==> config.mk <==
export PLATFORM = asap7
export DESIGN_NAME = word_serializer_flat
export DESIGN_NICKNAME = d
export VERILOG_FILES = /design/src/rtl/word_serializer_if.sv /design/src/rtl/word_serializer.sv /design/src/flat_wrapper.sv
export SDC_FILE = /design/constraint.sdc
export NUM_CORES = 1
export LEC_CHECK = 0
export ABC_AREA = 1
export BUFFER_PORTS_ARGS = -buffer_cell BUFx2_ASAP7_75t_R
export CORE_ASPECT_RATIO = 0.5
export CORE_MARGIN = 0.75
export CORE_UTILIZATION = 40
export CORNER = BC
export CTS_CLUSTER_SIZE = 25
export DETAILED_ROUTE_END_ITERATION = 10
export PLACE_DENSITY = 0.63
export SKIP_LAST_GASP = 1
export SYNTH_ARGS = -nofsm -noshare
export SYNTH_HDL_FRONTEND = slang
export SYNTH_SLANG_ARGS = --single-unit
==> constraint.sdc <==
# times in ps, capacitances in fF
create_clock -name CLK -period 280 [get_ports CLK]
set_input_delay 56 -clock CLK [delete_from_list [all_inputs] [get_ports CLK]]
set_output_delay 56 -clock CLK [all_outputs]
set_load 1 [all_outputs]
==> src/rtl/word_serializer_if.sv <==
// word_serializer_if: word handshake in, byte/strobe bus out to the shift queue.
interface word_serializer_if;
  logic [31:0] WORD_IN;
  logic        WORD_VALID;
  logic        WORD_READY;
  logic [7:0]  DATAOUT;
  logic        ENA;
  logic        BUSY;
  logic        DONE;
  modport master (output WORD_IN, WORD_VALID, input WORD_READY, DATAOUT, ENA, BUSY, DONE);
  modport slave  (input WORD_IN, WORD_VALID, output WORD_READY, DATAOUT, ENA, BUSY, DONE);
endinterface

==> src/rtl/word_serializer.sv <==
// word_serializer: sends a 32-bit word MSB-first as four ENA-strobed bytes with guaranteed low gaps.
module word_serializer #(
  parameter int HOLD_CYCLES = 1,
  parameter int GAP_CYCLES  = 1
) (
  input logic               CLK,
  input logic               RST_N,
  word_serializer_if.slave  bus
);
  typedef enum logic [1:0] {IDLE, HIGH, LOW} state_t;
  state_t      state, state_nx;
  logic [31:0] sh;
  logic [1:0]  idx;
  logic [7:0]  cnt;
  logic        done;
  logic        hold_end, gap_end;
  assign hold_end = cnt == 8'(HOLD_CYCLES - 1);
  assign gap_end  = cnt == 8'(GAP_CYCLES - 1);
  always_ff @(posedge CLK or negedge RST_N)
    if (!RST_N) state <= IDLE;
    else        state <= state_nx;
  always_comb
    state_nx = state == IDLE ? (bus.WORD_VALID ? HIGH : IDLE) :
               state == HIGH ? (hold_end ? LOW : HIGH) :
               gap_end       ? (idx == 2'd3 ? IDLE : HIGH) : LOW;
  // sh[31:24] doubles as the DATAOUT register, so it holds the last byte while idle
  always_ff @(posedge CLK or negedge RST_N)
    if (!RST_N) begin
      sh   <= '0;
      idx  <= '0;
      cnt  <= '0;
      done <= 1'b0;
    end else begin
      done <= state == LOW && gap_end && idx == 2'd3;
      if (state == IDLE) begin
        if (bus.WORD_VALID) begin
          sh  <= bus.WORD_IN;
          idx <= '0;
          cnt <= '0;
        end
      end else if (state == HIGH) begin
        cnt <= hold_end ? 8'd0 : cnt + 8'd1;
      end else if (gap_end) begin
        cnt <= '0;
        if (idx != 2'd3) begin
          sh  <= sh << 8;
          idx <= idx + 2'd1;
        end
      end else begin
        cnt <= cnt + 8'd1;
      end
    end
  always_comb begin
    bus.ENA        = state == HIGH;
    bus.BUSY       = state != IDLE;
    bus.WORD_READY = state == IDLE;
    bus.DATAOUT    = sh[31:24];
    bus.DONE       = done;
  end
endmodule

==> src/flat_wrapper.sv <==
// flat-port wrapper written by rule: the top's interface ports become plain ports
module word_serializer_flat 
#(
  parameter int HOLD_CYCLES = 1,
  parameter int GAP_CYCLES  = 1
)
  (CLK, RST_N, bus_WORD_IN, bus_WORD_VALID, bus_WORD_READY, bus_DATAOUT, bus_ENA, bus_BUSY, bus_DONE);
  word_serializer_if bus_i ();
  input logic CLK;
  input logic RST_N;
  input wire logic [$bits(bus_i.WORD_IN)-1:0] bus_WORD_IN;
  input wire logic [$bits(bus_i.WORD_VALID)-1:0] bus_WORD_VALID;
  output wire logic [$bits(bus_i.WORD_READY)-1:0] bus_WORD_READY;
  output wire logic [$bits(bus_i.DATAOUT)-1:0] bus_DATAOUT;
  output wire logic [$bits(bus_i.ENA)-1:0] bus_ENA;
  output wire logic [$bits(bus_i.BUSY)-1:0] bus_BUSY;
  output wire logic [$bits(bus_i.DONE)-1:0] bus_DONE;
  assign bus_i.WORD_IN = bus_WORD_IN;
  assign bus_i.WORD_VALID = bus_WORD_VALID;
  assign bus_WORD_READY = bus_i.WORD_READY;
  assign bus_DATAOUT = bus_i.DATAOUT;
  assign bus_ENA = bus_i.ENA;
  assign bus_BUSY = bus_i.BUSY;
  assign bus_DONE = bus_i.DONE;
  word_serializer #(.HOLD_CYCLES(HOLD_CYCLES), .GAP_CYCLES(GAP_CYCLES)) u_core (.CLK(CLK), .RST_N(RST_N), .bus(bus_i));
endmodule
==> results of run 1 <==
-- registers in the layout (all words and copies together), names as in the netlist --
register,count
u_core.bus.DONE,1
u_core.cnt,8
u_core.idx,2
u_core.sh,32
u_core.state,2
-- final timing paths --
path | start | end | slack, ps | cells after the start
min in group asynchronous | RST_N | u_core.cnt[1] | 37 | 1
worst min-delay path | bus_WORD_IN[4] | u_core.sh[4] | 28 | 3
worst min register to register | u_core.sh[0] | u_core.sh[0] | 40 | 1
max in group asynchronous | RST_N | u_core.sh[26] | 206 | 1
worst max-delay path | u_core.state[0] | bus_WORD_READY | 46 | 4
worst max register to register | u_core.state[0] | u_core.sh[23] | 79 | 6
-- synthesized netlist by cell type, types with 2 or more instances --
cell type and count:
OA21x2 25, AND2x2 7, AO21x1 8, AO32x1 2, INVx1 36, NOR2x1 63, BUFx3 6, NAND3x1 9
BUFx2 17, AOI21x1 29, OAI21x1 9, DFFASRHQNx1 45, NAND2x1 37
-- per-layer routing --
metal  vias to the layer above  GRT usage (%)  wire length, um  share of wire, %
M1                        1036              -                -                 -
M2                        1444          15.65              287                41
M3                         106          13.78              330                47
M4                          38          2.063               38               5.5
M5                           0          2.630               40               5.7
M6                           0              0                0                 0
M7                           -              0                0                 0
-- worst min-delay path, stage by stage --
cell	delay, ps
BUFx2	11
NAND3x1	10
OAI21x1	6
-- per-stage QoR --
stage,total power [mW],cells,utilization [%]
6_report,0.3437,429,48.82
4_1_cts,0.3462,429,48.82
3_5_place_dp,0.1685,421,47.66
2_1_floorplan,0.1518,342,-
3_3_place_gp,0.1685,421,47.66
5_1_grt,0.3544,429,48.82
-- layout make-up --
class	count	area, um2	area share (%)
Clock buffer	8	1.094	2.364
Inverter	37	1.633	3.530
Multi-Input combinational cell	192	19.06	41.19
Sequential cell	45	17.06	36.87
Tap cell	50	1.458	3.152
Tie cell	45	1.968	4.255
Timing Repair Buffer	52	3.995	8.635
-- cell families after synthesis --
group                  count (synthesis)  synth area share (%)
AO/OA/AOI/OAI                         73                 20.01
buffers and inverters                 60                 8.588
flip-flops                            45                 43.13
other                                  1                0.1106
AND/OR/NAND/NOR                      119                 28.16
-- where the power goes --
group	total [mW]	internal [mW]	leakage (nW)	switching, mW
Sequential	0.140	0.140	4.67	0
Combinational	0.0240	0.00817	18.5	0.0158
Clock	0.180	0.0990	0.913	0.0807
Total	0.344	0.247	24.1	0.0965
==> impl_metrics.csv, run 1 <==
group,metric,value,unit
sta,finalSetupViolCount,0,
sta,max_slew.worst_pin.slew,160.6,ps
finish,drive_above_1_share,24.80,%
yosys,synth_cell_types,18,
clocking,clock_path_buffers,2,
sta,slew_viol_final,0,
yosys,syn_avg_cell_area,0.1327,um2
global_route,grt_max_degree,55,
global_route,gr-total-overflow,0,
placement,gp_congestion,0.5254,
sta,relSlewSlack,49.80,%
finish,final_common_cell,"NOR2x1",
detailed_routing,first_iter_violations,24,
clocking,cts_setup_buffers,0,
detailed_routing,drcViolationCount,0,
clocking,clock-sinks,45,
clocking,cts_hold_repair.buffers,0,
yosys,synth-seq-cells,45,
status,outcome,"finished, final reports clean",
clocking,numCtsBuffers,5,
floorplanning,core,94.77,um2
yosys,synth_top_area_share,43.13,%
yosys,synthTopCellsByArea,"DFFASRHQNx1, NOR2x1, AOI21x1",
sta,min_period,234.0,ps
yosys,seq_area_frac_synth,43.13,%
sta,grt_setup_unrepaired,"no",
worst_setup_path,crit_path_end_kind,"output pin",
worst_setup_path,worstPathRequired,224,ps
worst_setup_path,crit_chain,"NAND2x2, INVx2, BUFx3, BUFx2",
flow_run,cap_violations,0,
yosys,syn-cell-area,39.56,um2
yosys,yosys_warnings,1,
sta,fmaxAchievable,4273,MHz
placement,port_buffers,46,
yosys,synth_top_area_cell,"DFFASRHQNx1",
placement,pre_cts_ws,67.23,ps
clocking,clkLatencyLatePin,43,ps
clocking,cts_resized,0,
detailed_routing,vias,2624,
worst_setup_path,path_buf_inv,3,
worst_setup_path,path_delay_family,"flip-flops",
clocking,cts.htree.levels,2,
pwr,power.leakage,24.08,nW
detailed_routing,wl_per_cell,1.625,um
floorplanning,die_height,8.532,um
yosys,syn-instance-count,298,
worst_setup_path,crit_arrival,178,ps
yosys,ys.flop_type,"DFFASRHQNx1",
detailed_routing,vias_per_cell,6.117,
clocking,cts_tree,"built",
finish,fin_area,46.26,um2
sta,period_share,83.57,%
clocking,cts_root_buf,"BUFx4",
floorplanning,rows,25,
placement,dpl.hpwl,492.9,um
detailed_routing,drt-total-wl,697,um
pwr,powerDensity,7430,nW/um2
worst_setup_path,max_stage_delay,58,ps
global_route,grt_pass1_wl,1.177,mm
clocking,cts.clk_slew.worst_paths,19,ps
global_route,first_global_vias,2613,
sta,skew,2.662,ps
worst_setup_path,critPathLaunchType,"register",
finish,mostFrequentLayoutCells,"NOR2x1, BUFx2, DFFASRHQNx1, TIEHIx1, NAND2x1",
sta,hold-worst-slack,27.57,ps
hold_path,hold_class,"in2reg",
sta,layout_setup_ws,45.99,ps
floorplanning,die_width,15.56,um
sta,fin_tns_setup,0,ps
worst_setup_path,critPathMaxFanout,14,
finish,syn2layout_area_growth,16.95,%
floorplanning,die-area,132.8,um2
global_route,grtUsageTotal,7.006,%
detailed_routing,ant_nets,0,
worst_setup_path,setup.worst_path.class,"reg2out",
floorplanning,pin_count,47,
placement,place_area,45.17,um2
finish,fin_nets,413,
detailed_routing,detail_route.first_pass.iterations,3,
worst_setup_path,cpMaxStageDelayCell,"DFFASRHQNx1",
floorplanning,start_util,41.74,%
sta,hold_viol_final,0,
finish,n_antenna_cell,0,
yosys,async_reset_ff_share,100.0,%
finish,nFillCells,527,
pwr,ir_worst_vdd,0.002223,V
(Power assumes the default switching activity.)
==> inputs of run 2 (changes only) <==
Settings changed: ABC_AREA 1 to 0, PLACE_DENSITY 0.63 to 0.64.
Clock period 280 ps to 220 ps, I/O delays scaled along.
==> impl_metrics.csv, run 2 <==
group,metric,value,unit
status,outcome,"finished, final reports clean",
detailed_routing,ant_nets,0,
flow_run,cap_violations,0,
pwr,power,1.739,mW
worst_setup_path,worstPathRequired,176,ps
floorplanning,rows,24,
detailed_routing,wl_per_cell,1.736,um
floorplanning,die_height,8.199,um
worst_setup_path,crit_arrival,171,ps
detailed_routing,drcViolationCount,0,
hold_path,hold_class,"in2reg",
pwr,ir_worst_vdd,0.007912,V
finish,largest_register_ffs,32,
sta,hold_viol_final,0,
clocking,clock_path_buffers,2,
pwr,power.leakage,20.50,nW
yosys,synth_cell_types,25,
detailed_routing,vias,2692,
yosys,synthTopCellsByCount,"DFFASRHQNx1, INVx1, AO21x1, AND3x1, OR3x1",
finish,top_regs,"u_core.sh x32, u_core.cnt x8",
finish,regArea,17.06,um2
floorplanning,start_util,41.53,%
sta,slew_viol_final,0,
yosys,async_reset_ff_share,100.0,%
yosys,synth-seq-cells,45,
worst_setup_path,critPathMaxFanout,29,
sta,period_share,97.66,%
finish,n_antenna_cell,0,
finish,drive_above_1_share,29.75,%
clocking,cts.clk_slew.worst_paths,20,ps
clocking,cts_root_buf,"BUFx4",
pwr,powerDensity,41250,nW/um2
clocking,cts_hold_repair.buffers,0,
sta,skew,2.203,ps
floorplanning,die_width,14.90,um
sta,fmaxAchievable,4655,MHz
finish,multi_input_area,14.39,um2
placement,port_buffers,46,
yosys,seq_area_frac_synth,47.52,%
clocking,numCtsBuffers,5,
yosys,synth_top_area_cell,"DFFASRHQNx1",
worst_setup_path,crit_path_end_kind,"output pin",
floorplanning,pin_count,47,
finish,fin_nets,387,
detailed_routing,vias_per_cell,6.713,
yosys,yosys_warnings,1,
finish,mostFrequentLayoutCells,"BUFx2, DFFASRHQNx1, TIEHIx1",
yosys,syn-instance-count,271,
sta,relSlewSlack,53.67,%
clocking,cts.htree.levels,2,
clocking,cts_tree,"built",
yosys,synthTopCellsByArea,"DFFASRHQNx1, AO21x1, OA21x2",
floorplanning,die-area,122.1,um2
sta,layout_setup_ws,5.158,ps
detailed_routing,drt-total-wl,696,um
global_route,grt_pass1_wl,1.140,mm
worst_setup_path,critPathLaunchType,"register",
clocking,clock-sinks,45,
placement,gp_congestion,0.5503,
yosys,syn_avg_cell_area,0.1325,um2
clocking,clkLatencyLatePin,43,ps
sta,min_period,214.8,ps
sta,grt_setup_unrepaired,"yes",
sta,finalSetupViolCount,0,
global_route,grt_max_degree,46,
worst_setup_path,setup.worst_path.class,"reg2out",
global_route,gr-total-overflow,0,
global_route,grtUsageTotal,7.250,%
detailed_routing,detail_route.first_pass.iterations,4,
floorplanning,core,86.43,um2
finish,final_common_cell,"BUFx2",
detailed_routing,first_iter_violations,50,
finish,syn2layout_area_growth,17.42,%
yosys,synth_top_area_share,47.52,%
yosys,syn-cell-area,35.90,um2
sta,max_slew.worst_pin.slew,148.3,ps
placement,pre_cts_ws,24.73,ps
placement,dpl.hpwl,479.3,um
finish,top_register,"u_core.sh",
global_route,first_global_vias,2638,
finish,nFillCells,466,
yosys,ys.flop_type,"DFFASRHQNx1",
run 2: stage by stage:
| stage | cell area, um2 | instances | setup TNS, ps | util, % | hold slack (ps) |
|---|---|---|---|---|---|
| 2_1_floorplan | 37.82 | 315 | 0 | - | 27.10 |
| 3_3_place_gp | 41.19 | 392 | 0 | 47.66 | 39.99 |
| 3_5_place_dp | 41.19 | 392 | 0 | 47.66 | 41.05 |
| 4_1_cts | 42.11 | 401 | 0 | 48.72 | 12.37 |
| 5_1_grt | 42.15 | 401 | -3.160 | 48.77 | 10.27 |
| 6_report | 42.15 | 401 | 0 | 48.77 | 12.73 |
run 2: what timing repair did:
item                       CTS  global route
resized for setup            0             2
setup buffers                1             0
setup endpoints to repair    2             2
run 2: logic make-up after synthesis:
kind of cell              after synthesis  synth area share (%)
AOI/OAI and AO/OA                      74                 20.43
xor gates and xnor gates                1                0.4468
buffers and inverters                  74                 12.27
DFF                                    45                 47.52
other                                   1                0.1219
and+or+nand+nor                        76                 19.21
run 2: worst max-delay path, stage by stage (launching register included):
cell	delay [ps]
DFFASRHQNx1	55
NAND2x1	20
BUFx4f	30
BUFx2	21
run 2: power by group:
part / switching, mW / total, mW / internal (mW) / leakage [nW]
Clock: 0.101 / 0.185 / 0.0833 / 0.625
Combinational: 0.491 / 1.01 / 0.517 / 14.7
Sequential: 0.0494 / 0.546 / 0.497 / 5.19
run 2: final timing paths:
| check | end | start | slack (ps) | cells after the start |
|---|---|---|---|---|
| worst max-delay path | bus_BUSY | u_core.state[1] | 5 | 3 |
| worst min register to register | u_core.cnt[7] | u_core.cnt[7] | 41 | 1 |
| worst max register to register | u_core.sh[1] | u_core.cnt[4] | 22 | 4 |
| min in group asynchronous | u_core.cnt[5] | RST_N | 27 | 1 |
| worst min-delay path | u_core.sh[2] | bus_WORD_IN[2] | 13 | 2 |
| max in group asynchronous | u_core.sh[27] | RST_N | 163 | 1 |
run 2: per-layer routing:
layer / track usage (%) / vias up / wire length, um
M7: 0 / - / 0
M6: 0 / 0 / 0
M5: 3.259 / 0 / 36
M4: 2.231 / 42 / 51
M3: 14.27 / 147 / 341
M2: 15.71 / 1487 / 266
M1: - / 1016 / -
run 2: layout make-up:
class	instances	share of cell area (%)
clock buffer	7	1.799
clock inverter	1	0.1730
inverter	45	4.704
multi-input combinational	151	34.14
sequential	45	40.47
tap	48	3.321
tie	45	4.670
timing repair buffer	59	10.72
